$ cat src/rtl/time_pkg.sv
// Shared types and helpers for the HH:MM:SS time-of-day counter.
//   bcd2         : packed two-digit BCD value, [7:4] tens, [3:0] units
//   *_MAX_DEF    : default last value of each field before rollover
//   state_t      : control FSM state encoding
//   to_bcd       : small decimal integer (0..99) to two-digit BCD
//   bcd_le       : true when both digits are legal and the value <= max
package time_pkg;

    typedef logic [7:0] bcd2;

    localparam int SEC_MAX_DEF  = 59;
    localparam int MIN_MAX_DEF  = 59;
    localparam int HOUR_MAX_DEF = 23;

    typedef enum logic [1:0] {
        ST_IDLE = 2'd0,
        ST_RUN  = 2'd1,
        ST_LOAD = 2'd2
    } state_t;

    function automatic bcd2 to_bcd(input int v);
        return {4'(v / 10), 4'(v % 10)};
    endfunction

    function automatic logic bcd_le(input bcd2 a, input int max);
        int value;
        value = int'(a[7:4]) * 10 + int'(a[3:0]);
        return (a[7:4] <= 4'd9) && (a[3:0] <= 4'd9) && (value <= max);
    endfunction

endpackage

$ cat src/rtl/bcd_mod_counter.sv
// Two-digit BCD modulo counter, 00..MAX, wrapping back to 00.
//   clk, rst_n : clock and asynchronous active-low reset (q -> 00)
//   inc        : advance by one
//   ld, ld_val : load ld_val (priority over inc); caller guarantees legality
//   q          : current value, BCD
//   carry      : combinational, inc while q == MAX (next stage advances)
module bcd_mod_counter
    import time_pkg::*;
#(
    parameter int MAX = 59
) (
    input  logic       clk,
    input  logic       rst_n,
    input  logic       inc,
    input  logic       ld,
    input  logic [7:0] ld_val,
    output logic [7:0] q,
    output logic       carry
);

    localparam bcd2 MAX_BCD = to_bcd(MAX);

    assign carry = inc & (q == MAX_BCD);

    always_ff @(posedge clk or negedge rst_n) begin
        if (!rst_n) begin
            q <= 8'h00;
        end else if (ld) begin
            q <= ld_val;
        end else if (inc) begin
            if (q == MAX_BCD) begin
                q <= 8'h00;
            end else if (q[3:0] == 4'd9) begin
                // units wrap, tens carry
                q <= {q[7:4] + 4'd1, 4'd0};
            end else begin
                q <= {q[7:4], q[3:0] + 4'd1};
            end
        end
    end

endmodule

$ cat src/rtl/time_counter_hms.sv
// 24-hour time-of-day counter (packed BCD HH:MM:SS) driven by a 1 Hz
// strobe that is synchronous to the 50 MHz system clock.
//   clk_50Mhz, rst_n          : system clock, asynchronous active-low reset
//   clk_1Hz                   : 1 Hz level; each rising edge is one second
//   en                        : 1 = count, 0 = hold (rises are discarded)
//   load, load_hh/mm/ss       : one-cycle time-set request with BCD values
//   hh_bcd, mm_bcd, ss_bcd    : current time, BCD
//   sec_tick                  : one-cycle pulse per second advance
//   day_tick                  : one-cycle pulse on rollover to 00:00:00
//   load_err                  : one-cycle pulse when a load is rejected
module time_counter_hms
    import time_pkg::*;
#(
    parameter int HOUR_MAX = HOUR_MAX_DEF,
    parameter int MIN_MAX  = MIN_MAX_DEF,
    parameter int SEC_MAX  = SEC_MAX_DEF
) (
    input  logic       clk_50Mhz,
    input  logic       rst_n,
    input  logic       clk_1Hz,
    input  logic       en,
    input  logic       load,
    input  logic [7:0] load_hh,
    input  logic [7:0] load_mm,
    input  logic [7:0] load_ss,
    output logic [7:0] hh_bcd,
    output logic [7:0] mm_bcd,
    output logic [7:0] ss_bcd,
    output logic       sec_tick,
    output logic       day_tick,
    output logic       load_err
);

    logic   clk_1Hz_d;
    logic   rise;
    logic   advance;
    logic   load_ok;
    logic   do_load;
    logic   ss_carry;
    logic   mm_carry;
    logic   hh_carry;
    state_t state;
    state_t state_next;

    // Resetting the delay register to 1 means a strobe already high when
    // reset releases is not mistaken for a rising edge.
    always_ff @(posedge clk_50Mhz or negedge rst_n) begin
        if (!rst_n) begin
            clk_1Hz_d <= 1'b1;
        end else begin
            clk_1Hz_d <= clk_1Hz;
        end
    end

    assign rise    = clk_1Hz & ~clk_1Hz_d;
    // A load in the same cycle swallows the rise, valid or not.
    assign advance = rise & en & ~load;

    assign load_ok = bcd_le(load_ss, SEC_MAX) &
                     bcd_le(load_mm, MIN_MAX) &
                     bcd_le(load_hh, HOUR_MAX);
    assign do_load = load & load_ok;

    bcd_mod_counter #(.MAX(SEC_MAX)) u_ss (
        .clk    (clk_50Mhz),
        .rst_n  (rst_n),
        .inc    (advance),
        .ld     (do_load),
        .ld_val (load_ss),
        .q      (ss_bcd),
        .carry  (ss_carry)
    );

    bcd_mod_counter #(.MAX(MIN_MAX)) u_mm (
        .clk    (clk_50Mhz),
        .rst_n  (rst_n),
        .inc    (ss_carry),
        .ld     (do_load),
        .ld_val (load_mm),
        .q      (mm_bcd),
        .carry  (mm_carry)
    );

    bcd_mod_counter #(.MAX(HOUR_MAX)) u_hh (
        .clk    (clk_50Mhz),
        .rst_n  (rst_n),
        .inc    (mm_carry),
        .ld     (do_load),
        .ld_val (load_hh),
        .q      (hh_bcd),
        .carry  (hh_carry)
    );

    always_ff @(posedge clk_50Mhz or negedge rst_n) begin
        if (!rst_n) begin
            sec_tick <= 1'b0;
            day_tick <= 1'b0;
            load_err <= 1'b0;
        end else begin
            sec_tick <= advance;
            day_tick <= hh_carry;
            load_err <= load & ~load_ok;
        end
    end

    // Control FSM: tracks mode for observability; it does not gate the
    // datapath above.
    always_ff @(posedge clk_50Mhz or negedge rst_n) begin
        if (!rst_n) begin
            state <= ST_IDLE;
        end else begin
            state <= state_next;
        end
    end

    always_comb begin
        state_next = ST_IDLE;
        case (state)
            ST_LOAD: state_next = load ? ST_LOAD : (en ? ST_RUN : ST_IDLE);
            default: state_next = load ? ST_LOAD : (en ? ST_RUN : ST_IDLE);
        endcase
    end

endmodule

$ cat config.mk
export PLATFORM = ihp-sg13g2
export DESIGN_NAME = time_counter_hms
export DESIGN_NICKNAME = d
export VERILOG_FILES = /design/src/rtl/time_pkg.sv /design/src/rtl/bcd_mod_counter.sv /design/src/rtl/time_counter_hms.sv
export SDC_FILE = /design/constraint.sdc
export NUM_CORES = 1
export LEC_CHECK = 0
export BUFFER_PORTS_ARGS = -buffer_cell sg13g2_buf_2
export CAP_MARGIN = 25
export CORE_MARGIN = 20
export CORE_UTILIZATION = 57
export DETAILED_ROUTE_END_ITERATION = 7
export GPL_ROUTABILITY_DRIVEN = 0
export PLACE_DENSITY_LB_ADDON = 0.1
export SYNTH_ARGS = -nofsm -noshare
export SYNTH_HDL_FRONTEND = slang
export SYNTH_HIERARCHICAL = 1
export SYNTH_SLANG_ARGS = --single-unit
$ cat constraint.sdc
create_clock -name clk_50Mhz -period 4.39 [get_ports clk_50Mhz]
set_clock_uncertainty 0.2 [all_clocks]
set_input_delay 0 -clock clk_50Mhz [delete_from_list [all_inputs] [get_ports clk_50Mhz]]
set_output_delay 0 -clock clk_50Mhz [all_outputs]
set_load 0.02 [all_outputs]
Word level (Yosys, flattened, before mapping)
Cells that the tools add are included.
{ "word_totals": {"regBits": 28, "inputBits": 29, "output_inout_bits": 27, "wordCells": 77} }
{ "classes": {"n_addsub": 9, "n_mul": 3, "order_cmp": 9, "n_eq_ne": 6, "muxes": 12, "bitwise_logic": 13, "reduce_logical": 15} }
{ "op_table": {"columns": ["cell", "count"], "rows": [
  ["$mux 8", 12],
  ["$add 8x4->9", 3],
  ["$add 4x1->4 const B", 6],
  ["$le 4x4->1 const B", 6],
  ["$mul 4x3->7 const B", 3],
  ["$le 9x6->1 const B", 2],
  ["$eq 8x7->1 const B", 2],
  ["$eq 4x4->1 const B", 3],
  ["$and 1x1->1", 10],
  ["$le 9x5->1 const B", 1],
  ["$reduce_bool 3->1", 3],
  ["$eq 8x6->1 const B", 1],
  ["$logic_and 1x1->1", 6],
  ["$reduce_and 2->1", 3],
  ["$reduce_bool 2->1", 3],
  ["$not 1->1", 3]
]} }

Logic depth before layout (Yosys ltp)
Gate-level depths: netlist of run 1.
{ "depth": {"ltp_word": 9, "ltp_mapped": 12, "depth_no_buf": 12} }

Modules after synthesis
Netlist of run 1, hierarchy kept.
{ "modules_own_cells": {"columns": ["module", "n_inst", "cells_per_inst", "area_each_um2"], "rows": [
  ["bcd_mod_counter (u_mm ...)", 2, 54, 876.3],
  ["bcd_mod_counter (u_hh)", 1, 56, 892.6],
  ["time_counter_hms", 1, 49, 606.0]
]} }

Worst setup path after synthesis of run 1
No wires, ideal clock.
{ "synth_timing": {"path_type": "reg-to-reg", "startpoint": "reg clk_1Hz_d", "endpoint": "reg u_hh.q[7]", "arrival_ns": 1.513, "t_required_ns": 4.064, "path_slack_ns": 2.551, "path_stages_with_launch": 12, "path_buffers": 0, "synth_period_minus_slack_ns": 1.839, "cell_sequence": "dfrbpq_1 -> and4_1 -> nand2_2 -> nor3_2 -> and2_1 -> nand2_2 -> nor3_2 -> and2_1 -> nand3_1 -> nor4_2 -> xnor2_1 -> o21ai_1"} }
{ "synth_between": {"elab_chain_len": 8} }
{ "synth_lines": {"columns": ["item", "line", "rtl"], "rows": [
  ["from (decl)", "time_counter_hms.sv:34", "logic clk_1Hz_d;"],
  ["from (signal assigned)", "time_counter_hms.sv:51", "clk_1Hz_d <= clk_1Hz;"],
  ["$not 1->1", "time_counter_hms.sv:55", "assign rise = clk_1Hz & ~clk_1Hz_d;"],
  ["$and 1x1->1", "time_counter_hms.sv:55", null],
  ["$and 1x1->1 (2 in a row)", "time_counter_hms.sv:57", "assign advance = rise & en & ~load;"],
  ["net advance", "time_counter_hms.sv:36", "logic advance;"],
  ["$and 1x1->1", "bcd_mod_counter.sv:23", "assign carry = inc & (q == MAX_BCD);"],
  ["net ss_carry", "time_counter_hms.sv:39", "logic ss_carry;"],
  ["$and 1x1->1", "bcd_mod_counter.sv:23", null],
  ["net mm_carry", "time_counter_hms.sv:40", "logic mm_carry;"],
  ["$reduce_bool 2->1 (no line)", null, null],
  ["$reduce_and 2->1 (no line)", null, null],
  ["to (signal assigned)", "bcd_mod_counter.sv:29", "q <= ld_val;"],
  ["to (signal assigned)", "bcd_mod_counter.sv:35", "q <= {q[7:4] + 4'd1, 4'd0};"],
  ["to (signal assigned)", "bcd_mod_counter.sv:37", "q <= {q[7:4], q[3:0] + 4'd1};"],
  ["to (decl)", "bcd_mod_counter.sv:17", "output logic [7:0] q,"]
]} }
The timed path passes the listed nets, and every way through them passes these cells.
A chain may end at the register's enable or synchronous reset.

Final worst setup path of run 1
{ "layout_timing": {"startpoint": "in load", "endpoint": "reg u_hh.q[5]"} }
{ "layout_between": {"elab_chain_len": 6, "word_cells_on_any_way": 9, "classes_between": "1 x mux; 5 x bitwise; 3 x reduce/logical"} }
{ "layout_lines": {"columns": ["item", "line", "rtl"], "rows": [
  ["from (decl)", "time_counter_hms.sv:22", "input logic load,"],
  ["$not 1->1", "time_counter_hms.sv:57", null],
  ["$and 1x1->1", "time_counter_hms.sv:57", null],
  ["net advance", "time_counter_hms.sv:36", null],
  ["$and 1x1->1", "bcd_mod_counter.sv:23", null],
  ["net ss_carry", "time_counter_hms.sv:39", null],
  ["$and 1x1->1", "bcd_mod_counter.sv:23", null],
  ["net mm_carry", "time_counter_hms.sv:40", null],
  ["$reduce_bool 2->1 (no line)", null, null],
  ["$reduce_and 2->1 (no line)", null, null]
]} }
The timed path passes the listed nets, and every way through them passes these cells.

==> impl_metrics.xml, run 1 <==
<?xml version="1.0" encoding="UTF-8"?>
<metrics>
  <group name="logic_synthesis">
    <metric name="synth-seq-cells" unit="">28</metric>
    <metric name="synth-xor-area-share" unit="">0.0580</metric>
    <metric name="synth_area" unit="µm²">3250</metric>
    <metric name="avgSynthCellArea" unit="µm²">15.3</metric>
    <metric name="basic_gate_share_of_the_synthesized_area_counting_and_or_nand_and_nor_cells" unit="">0.284</metric>
    <metric name="synth_warnings" unit="">6</metric>
    <metric name="most_instantiated_cells_after_synthesis" unit="">o21ai_1 (33), dfrbpq_1 (28), nand2_1 (25)</metric>
    <metric name="synthTopCellsByArea" unit="">dfrbpq_1 (42%), o21ai_1 (9.2%), nand2_1 (5.6%), nand2b_1 (5.3%), mux2_1 (4.5%)</metric>
    <metric name="syn_nets" unit="">242</metric>
    <metric name="yosys-mux-area-fraction" unit="">0.0446</metric>
    <metric name="synth-compound-area-share" unit="">0.160</metric>
    <metric name="ys.flop_type" unit="">dfrbpq_1</metric>
    <metric name="largest_family_of_logic_cells_by_synthesized_area" unit="">simple AND/OR/NAND/NOR gates</metric>
    <metric name="synth_seq_area_share" unit="">0.422</metric>
    <metric name="synthesis.instances" unit="">213</metric>
    <metric name="yosys.area.top_type_share" unit="">0.422</metric>
    <metric name="yosysMostFrequentCell" unit="">o21ai_1</metric>
    <metric name="post_synth_num_cell_types" unit="">32</metric>
    <metric name="netlist.top_cell.by_area" unit="">dfrbpq_1</metric>
  </group>
  <group name="cts">
    <metric name="clock_tree.root_cell" unit="">buf_4</metric>
    <metric name="clkLatencyLatePin" unit="ns">0.19</metric>
    <metric name="post-cts-setup-buffers" unit="">0</metric>
    <metric name="clock_tree.buffer_depth" unit="">2</metric>
    <metric name="cts.sink_count" unit="">28</metric>
    <metric name="cts.clk_slew.worst_paths" unit="ns">0.05</metric>
    <metric name="clock_tree_from_tritoncts" unit="">built</metric>
    <metric name="ctsHtreeMaxLevel" unit="">2</metric>
    <metric name="tritoncts.num_buffers" unit="">5</metric>
  </group>
  <group name="power">
    <metric name="powerDensity" unit="nW/µm²">162</metric>
    <metric name="power_leakage" unit="nW">98.4</metric>
    <metric name="max-vdd-ir-drop" unit="mV">1.61</metric>
  </group>
  <group name="die">
    <metric name="die_area" unit="µm²">13300</metric>
    <metric name="core_region_area" unit="µm²">5410</metric>
    <metric name="boundaryPins" unit="">56</metric>
    <metric name="initial_core_util" unit="">0.601</metric>
    <metric name="well_tap_count" unit="">0</metric>
    <metric name="die_h" unit="µm">116</metric>
    <metric name="std_cell_rows" unit="">19</metric>
    <metric name="die_x" unit="µm">116</metric>
  </group>
  <group name="worst_hold_path">
    <metric name="hp-class" unit="">primary input to register</metric>
    <metric name="worstHoldEndpoint" unit="">clk_1Hz_d$_DFF_PN1_</metric>
    <metric name="min-delay-start" unit="">clk_1Hz</metric>
    <metric name="hold_path_depth" unit="">3</metric>
  </group>
  <group name="drt">
    <metric name="viasPerCell" unit="">5.95</metric>
    <metric name="first_pass_iters" unit="">4</metric>
    <metric name="via_count" unit="">1861</metric>
    <metric name="drc" unit="">0</metric>
    <metric name="routed_wire_length_per_instance" unit="µm">23.3</metric>
    <metric name="detailedRoute.firstIterationViolations" unit="">86</metric>
    <metric name="totalWireLength" unit="mm">7.30</metric>
    <metric name="drt.antenna.violating_nets" unit="">0</metric>
  </group>
  <group name="finish">
    <metric name="design.final.nets" unit="">344</metric>
    <metric name="n_fill_cell" unit="">212</metric>
    <metric name="areaGrowthSynthToFinish" unit="%">35.4</metric>
    <metric name="layout.cell_area.non_filler" unit="µm²">4400</metric>
    <metric name="insertedDiodeCount" unit="">0</metric>
    <metric name="share_of_cells_above_drive_strength_1" unit="">0.233</metric>
    <metric name="final_util" unit="">0.814</metric>
  </group>
  <group name="timing">
    <metric name="maxSlewViolCount" unit="">0</metric>
    <metric name="final_period_utilization" unit="">0.514</metric>
    <metric name="drv_fanout" unit="">0</metric>
    <metric name="timing.max_slew.rel_slack" unit="">0.908</metric>
    <metric name="hold_violations" unit="">0</metric>
    <metric name="setup_viol" unit="">0</metric>
    <metric name="worstMarginPinSlew" unit="ns">0.230</metric>
    <metric name="top_achievable_clock_speed" unit="MHz">443</metric>
    <metric name="finalCriticalPeriod" unit="ns">2.26</metric>
    <metric name="hold-worst-slack" unit="ns">0.0790</metric>
    <metric name="grt_setup_unrepaired" unit="">no</metric>
    <metric name="tns" unit="ns">0</metric>
  </group>
  <group name="run_status">
    <metric name="status" unit="">finished, final reports clean</metric>
  </group>
  <group name="worst_setup_path">
    <metric name="worstReg2RegStart" unit="">clk_1Hz_d$_DFF_PN1_</metric>
    <metric name="worstPathMaxFanout" unit="">8</metric>
    <metric name="r2r-end" unit="">u_hh/q[5]$_DFFE_PN0P_</metric>
    <metric name="critPathRequiredTime" unit="ns">4.26</metric>
    <metric name="critical_path_class" unit="">primary input to register</metric>
    <metric name="cp_data_arrival_time" unit="ns">2.13</metric>
    <metric name="worstRegToRegCells" unit="">11</metric>
    <metric name="timing.critical_path.from_type" unit="">primary input</metric>
    <metric name="crit_path_end_kind" unit="">register</metric>
    <metric name="r2r_setup_slack" unit="ns">2.25</metric>
  </group>
  <group name="global_routing">
    <metric name="pin_count_of_the_biggest_net_entering_global_routing" unit="">9</metric>
    <metric name="grt_pass1_vias" unit="">1834</metric>
    <metric name="globalRoute.totalOverflow" unit="">0</metric>
    <metric name="number_of_antenna_violations_at_the_first_check_in_global_routing" unit="">0</metric>
    <metric name="globalRouteTotalUtil" unit="">0.0747</metric>
    <metric name="grt_first_pass_wirelength" unit="mm">11.4</metric>
  </group>
  <group name="placed_design">
    <metric name="detailed_place.area" unit="µm²">3810</metric>
    <metric name="dp.final_hpwl" unit="mm">5.29</metric>
    <metric name="place.port_buffers" unit="">55</metric>
  </group>
  <group name="run">
    <metric name="max_cap_violation_count" unit="">0</metric>
  </group>
</metrics>
where the power goes:
| part | total [mW] | switching (mW) | internal [mW] |
|---|---|---|---|
| clock network | 0.0912 | 0.0491 | 0.0421 |
| logic | 0.193 | 0.0974 | 0.0959 |
| registers | 0.429 | 0.0320 | 0.397 |
| total | 0.714 | 0.179 | 0.535 |
worst max-delay path: stages:
cell and delay (ns):
dlygate4sd3_1 0.37, buf_2 0.08, inv_1 0.04, and4_1 0.22
nand2_2 0.15, nor3_2 0.12, and2_1 0.18, nand2_2 0.15
nor3_2 0.12, and2_1 0.19, nand3_1 0.17, nor2_1 0.12
a221oi_1 0.10, nand3b_1 0.12
layout make-up:
type | count | area [µm²] | share of cell area
Multi-Input combinational cell | 167 | 1780 | 0.403
Sequential cell | 28 | 1370 | 0.311
Timing Repair Buffer | 98 | 1100 | 0.250
Inverter | 15 | 81.6 | 0.0185
Clock buffer | 5 | 72.6 | 0.0165
metal layers:
metal | global-route usage | part of all wire | wire, µm
Metal5 | 0 | 0 | 0
Metal4 | 0 | 0.034 | 251
Metal3 | 0.108 | 0.40 | 2900
Metal2 | 0.204 | 0.57 | 4150
worst max-delay path by stage:
stage                                    from               endpoint  slack (ns)  cells after the start
after CTS                                load  u_hh/q[5]$_DFFE_PN0P_        2.21                     14
after global routing                     load  u_hh/q[5]$_DFFE_PN0P_        1.98                     14
after detailed placement  clk_1Hz_d$_DFF_PN1_  u_hh/q[5]$_DFFE_PN0P_        2.32                     11
after global placement    clk_1Hz_d$_DFF_PN1_  u_hh/q[7]$_DFFE_PN0P_        2.42                     11
final                                    load  u_hh/q[5]$_DFFE_PN0P_        2.13                     14
after floorplan           clk_1Hz_d$_DFF_PN1_  u_hh/q[7]$_DFFE_PN0P_        2.55                     11
kinds of logic after synthesis:
kind of cell / Yosys count
xor gates and xnor gates: 13
buffers and inverters: 18
DFF: 28
muxes: 8
and+or+nand+nor: 94
AOI/OAI and AO/OA: 52
registers in the layout (all words and copies together), names as in the netlist:
register / cells
u_hh/q: 8
u_ss/q: 8
clk_1Hz_d: 1
load_err: 1
sec_tick: 1
u_mm/q: 8
day_tick: 1
through the flow:
stage               worst slack [ns]  cells  power, mW
finish                          2.13    313      0.714
global route                    1.98    313      0.746
CTS                             2.21    313      0.712
detailed placement              2.32    276      0.599
global placement                2.42    276      0.598
floorplan                       2.55    213      0.530
what timing repair did:
action | CTS | global route
hold buffers | 32 | 0
gates resized for setup | 0 | 0
hold endpoints to repair | 32 | 0
cells in the final DEF (no fill, tap or decap), drive strengths merged:
cell type and instances:
and4 1, and3 2, nand4 3, a21oi 8
or2 3, a221oi 5, buf 71, nor4 4
nor2 1, a21o 2, xor2 3, and2 3
or3 2, inv 15, or4 1, nand2b 22
dlygate4sd3 32, nor2b 5, a22oi 4, o21ai 33
dfrbpq 28, nand2 27, nor3 13, nand3 6
nand3b 1, xnor2 10, mux2 8
Note: power is estimated with default switching activity, not from simulation.
==> inputs of run 2 (changes only) <==
--- a/config.mk
+++ b/config.mk
@@ -5,10 +5,11 @@
 export SDC_FILE = /design/constraint.sdc
 export NUM_CORES = 1
 export LEC_CHECK = 0
+export ABC_AREA = 1
 export BUFFER_PORTS_ARGS = -buffer_cell sg13g2_buf_2
 export CAP_MARGIN = 25
 export CORE_MARGIN = 20
-export CORE_UTILIZATION = 57
+export CORE_UTILIZATION = 56
 export DETAILED_ROUTE_END_ITERATION = 7
 export GPL_ROUTABILITY_DRIVEN = 0
 export PLACE_DENSITY_LB_ADDON = 0.1
==> constraint.sdc (replaced) <==
create_clock -name clk_50Mhz -period 2.4 [get_ports clk_50Mhz]
set_clock_uncertainty 0.2 [all_clocks]
set_input_delay 0 -clock clk_50Mhz [delete_from_list [all_inputs] [get_ports clk_50Mhz]]
set_output_delay 0 -clock clk_50Mhz [all_outputs]
set_load 0.02 [all_outputs]
==> impl_metrics.xml, run 2 <==
<?xml version="1.0" encoding="UTF-8"?>
<metrics>
  <group name="cts">
    <metric name="tritoncts.num_buffers" unit="">5</metric>
    <metric name="cts.sink_count" unit="">28</metric>
    <metric name="clock_tree_from_tritoncts" unit="">built</metric>
    <metric name="clkLatencyLatePin" unit="ns">0.19</metric>
    <metric name="cts.clk_slew.worst_paths" unit="ns">0.05</metric>
    <metric name="ctsHtreeMaxLevel" unit="">2</metric>
    <metric name="clock_tree.root_cell" unit="">buf_4</metric>
    <metric name="clock_tree.buffer_depth" unit="">2</metric>
  </group>
  <group name="finish">
    <metric name="seq_area" unit="µm²">1370</metric>
    <metric name="layout.cells.non_filler" unit="">437</metric>
    <metric name="insertedDiodeCount" unit="">0</metric>
    <metric name="largest_registers" unit="">u_hh/q x8, u_mm/q x8, u_ss/q x8</metric>
    <metric name="design.final.nets" unit="">468</metric>
    <metric name="most-common-layout-cells" unit="">nand2_1 (107), buf_2 (56), dlygate4sd3_1 (30), inv_1 (29), dfrbpq_1 (28)</metric>
    <metric name="share_of_cells_above_drive_strength_1" unit="">0.240</metric>
    <metric name="layout.cells.most_common" unit="">nand2_1</metric>
    <metric name="areaGrowthSynthToFinish" unit="%">26.7</metric>
    <metric name="multiInputGateArea" unit="µm²">2380</metric>
    <metric name="final_util" unit="">0.763</metric>
    <metric name="n_fill_cell" unit="">323</metric>
  </group>
  <group name="timing">
    <metric name="tns" unit="ns">0</metric>
    <metric name="drv_fanout" unit="">0</metric>
    <metric name="grt_setup_unrepaired" unit="">no</metric>
    <metric name="worstMarginPinSlew" unit="ns">0.303</metric>
    <metric name="hold-worst-slack" unit="ns">0.0998</metric>
    <metric name="setup_viol" unit="">0</metric>
    <metric name="timing.max_slew.rel_slack" unit="">0.879</metric>
    <metric name="finalCriticalPeriod" unit="ns">2.18</metric>
    <metric name="top_achievable_clock_speed" unit="MHz">458</metric>
    <metric name="final_period_utilization" unit="">0.910</metric>
    <metric name="hold_violations" unit="">0</metric>
    <metric name="maxSlewViolCount" unit="">0</metric>
  </group>
  <group name="die">
    <metric name="die_h" unit="µm">125</metric>
    <metric name="initial_core_util" unit="">0.602</metric>
    <metric name="die_area" unit="µm²">15700</metric>
    <metric name="core_region_area" unit="µm²">6740</metric>
    <metric name="std_cell_rows" unit="">21</metric>
    <metric name="die_x" unit="µm">125</metric>
    <metric name="boundaryPins" unit="">56</metric>
    <metric name="well_tap_count" unit="">0</metric>
  </group>
  <group name="worst_setup_path">
    <metric name="cp_data_arrival_time" unit="ns">2.06</metric>
    <metric name="timing.critical_path.from_type" unit="">primary input</metric>
    <metric name="r2r-end" unit="">u_hh/q[4]$_DFFE_PN0P_</metric>
    <metric name="crit_startpoint" unit="">clk_1Hz</metric>
    <metric name="critical_path_class" unit="">primary input to register</metric>
    <metric name="cp_slowest_cell" unit="">dlygate4sd3_1</metric>
    <metric name="cp_bufs_invs" unit="">5</metric>
    <metric name="critPathRequiredTime" unit="ns">2.28</metric>
    <metric name="timing.critical_path.cells" unit="">dlygate4sd3_1, buf_2, inv_1, nor3_1, nand3_1, nor2_1, nand3_1, buf_1, nor2_1, nor2_2, inv_1, nand2_2, nand2_1, nand2_1</metric>
    <metric name="crit_path_end_kind" unit="">register</metric>
    <metric name="worstPathMaxFanout" unit="">6</metric>
    <metric name="worst_path_dominant_cell_family" unit="">simple AND/OR/NAND/NOR gates</metric>
    <metric name="crit_path_max_incr_delay" unit="ns">0.35</metric>
    <metric name="r2r_setup_slack" unit="ns">0.27</metric>
    <metric name="worstRegToRegCells" unit="">12</metric>
    <metric name="worstReg2RegStart" unit="">clk_1Hz_d$_DFF_PN1_</metric>
  </group>
  <group name="drt">
    <metric name="detailedRoute.firstIterationViolations" unit="">104</metric>
    <metric name="drt.antenna.violating_nets" unit="">0</metric>
    <metric name="totalWireLength" unit="mm">9.00</metric>
    <metric name="drc" unit="">0</metric>
    <metric name="first_pass_iters" unit="">4</metric>
    <metric name="viasPerCell" unit="">5.55</metric>
    <metric name="routed_wire_length_per_instance" unit="µm">20.6</metric>
    <metric name="via_count" unit="">2427</metric>
  </group>
  <group name="global_routing">
    <metric name="number_of_antenna_violations_at_the_first_check_in_global_routing" unit="">0</metric>
    <metric name="globalRouteTotalUtil" unit="">0.0791</metric>
    <metric name="gr-usage-metal2" unit="">0.205</metric>
    <metric name="grt_pass1_vias" unit="">2448</metric>
    <metric name="grt_use_metal3" unit="">0.122</metric>
    <metric name="globalRoute.totalOverflow" unit="">0</metric>
    <metric name="global_route.peak_usage_layer" unit="">Metal2</metric>
    <metric name="pin_count_of_the_biggest_net_entering_global_routing" unit="">9</metric>
    <metric name="grt_first_pass_wirelength" unit="mm">14.6</metric>
    <metric name="globalRoutemetal4Util" unit="">0</metric>
  </group>
  <group name="power">
    <metric name="combinationalPowerShare" unit="">0.234</metric>
    <metric name="seqPwrFrac" unit="">0.623</metric>
    <metric name="internal_power" unit="mW">0.906</metric>
    <metric name="powerDensity" unit="nW/µm²">231</metric>
    <metric name="power_leakage" unit="nW">133</metric>
    <metric name="max-vdd-ir-drop" unit="mV">6.19</metric>
    <metric name="switchingPower" unit="mW">0.281</metric>
    <metric name="p_clk_frac" unit="">0.144</metric>
    <metric name="power_switching_share" unit="">0.237</metric>
    <metric name="post_layout_total_power" unit="mW">1.19</metric>
  </group>
  <group name="worst_hold_path">
    <metric name="hold_path_depth" unit="">3</metric>
    <metric name="hp-class" unit="">primary input to register</metric>
    <metric name="worstHoldEndpoint" unit="">clk_1Hz_d$_DFF_PN1_</metric>
    <metric name="min-delay-start" unit="">clk_1Hz</metric>
  </group>
  <group name="logic_synthesis">
    <metric name="avgSynthCellArea" unit="µm²">12.0</metric>
    <metric name="most_instantiated_cells_after_synthesis" unit="">nand2_1 (107), inv_1 (30), dfrbpq_1 (28)</metric>
    <metric name="synthTopCellsByArea" unit="">dfrbpq_1 (34%), nand2_1 (19%), xnor2_1 (5.4%), nand2_2 (5.1%), nand3_1 (4.5%)</metric>
    <metric name="post_synth_num_cell_types" unit="">24</metric>
    <metric name="syn_nets" unit="">367</metric>
    <metric name="synthesis.instances" unit="">338</metric>
    <metric name="synth_area" unit="µm²">4060</metric>
    <metric name="synth_warnings" unit="">6</metric>
    <metric name="yosysMostFrequentCell" unit="">nand2_1</metric>
    <metric name="ys.flop_type" unit="">dfrbpq_1</metric>
    <metric name="synth-seq-cells" unit="">28</metric>
    <metric name="netlist.top_cell.by_area" unit="">dfrbpq_1</metric>
    <metric name="synth_seq_area_share" unit="">0.338</metric>
    <metric name="yosys.area.top_type_share" unit="">0.338</metric>
  </group>
  <group name="run_status">
    <metric name="status" unit="">finished, final reports clean</metric>
  </group>
  <group name="placed_design">
    <metric name="place.port_buffers" unit="">55</metric>
    <metric name="placed_cells" unit="">400</metric>
    <metric name="dp.final_hpwl" unit="mm">6.65</metric>
  </group>
  <group name="run">
    <metric name="max_cap_violation_count" unit="">0</metric>
  </group>
</metrics>
run 2: cell types whose count changed in the layout (fill, tap and decap cells not counted), sizes merged, moves of 12 or more:
cell / previous run / this run
inv: 15 / 40
a21oi: 8 / 20
nand3: 6 / 20
nand2b: 22 / 5
nand2: 27 / 126
nor2: 1 / 32
o21ai: 33 / 18
run 2: area by class of cell:
class / count / area share
Inverter: 40 / 0.0483
Sequential cell: 28 / 0.266
Multi-Input combinational cell: 267 / 0.462
Clock buffer: 5 / 0.0141
Timing Repair Buffer: 97 / 0.209
run 2: power groups by stage:
stage               combinational (mW)  clock [mW]  sequential (mW)
floorplan                        0.121           0            0.768
finish                           0.277       0.171            0.739
CTS                              0.276       0.174            0.739
detailed placement               0.240           0            0.749
global placement                 0.238           0            0.746
global route                     0.304       0.190            0.744
run 2: cell families (layout without fill, tap and decap cells):
family | count (synthesis) | in the layout | share of synthesized area
simple gates | 207 | 207 | 0.425
compound gates | 44 | 44 | 0.102
buf+inv | 43 | 142 | 0.0782
flops | 28 | 28 | 0.338
xor+xnor | 16 | 16 | 0.0572
run 2: worst max-delay path by stage:
stage                            end  slack, ns  cells past startpoint
2_1_floorplan  u_hh/q[4]$_DFFE_PN0P_       0.59                     11
3_3_place_gp   u_hh/q[4]$_DFFE_PN0P_       0.44                     12
3_5_place_dp   u_hh/q[4]$_DFFE_PN0P_       0.32                     12
4_1_cts        u_ss/q[0]$_DFFE_PN0P_       0.05                     17
5_1_grt        u_hh/q[4]$_DFFE_PN0P_       0.03                     14
6_report       u_hh/q[4]$_DFFE_PN0P_       0.22                     14
run 2: worst min-delay path, delay by kind of cell:
family / cells / cell delay, ns
buffers and inverters: 3 / 0.46
run 2: repair_timing:
| item | CTS | global route |
|---|---|---|
| gates resized for setup | 0 | 3 |
| setup buffers | 0 | 2 |
| hold endpoints to repair | 34 | 0 |
| hold buffers | 30 | 0 |
| endpoints found under the setup margin | 0 | 1 |
run 2: layer usage:
layer | wire length (µm) | vias up | part of all wire
Metal1 | - | 1294 | -
Metal2 | 4920 | 1093 | 0.55
Metal3 | 3830 | 40 | 0.43
Metal4 | 256 | 0 | 0.028
Metal5 | 0 | - | 0
run 2: through the flow:
step	area (µm²)	setup WS [ns]
4_1_cts	5130	0.0517
6_report	5150	0.217
5_1_grt	5150	0.0308
3_5_place_dp	4560	0.323
2_1_floorplan	4060	0.589
3_3_place_gp	4560	0.437
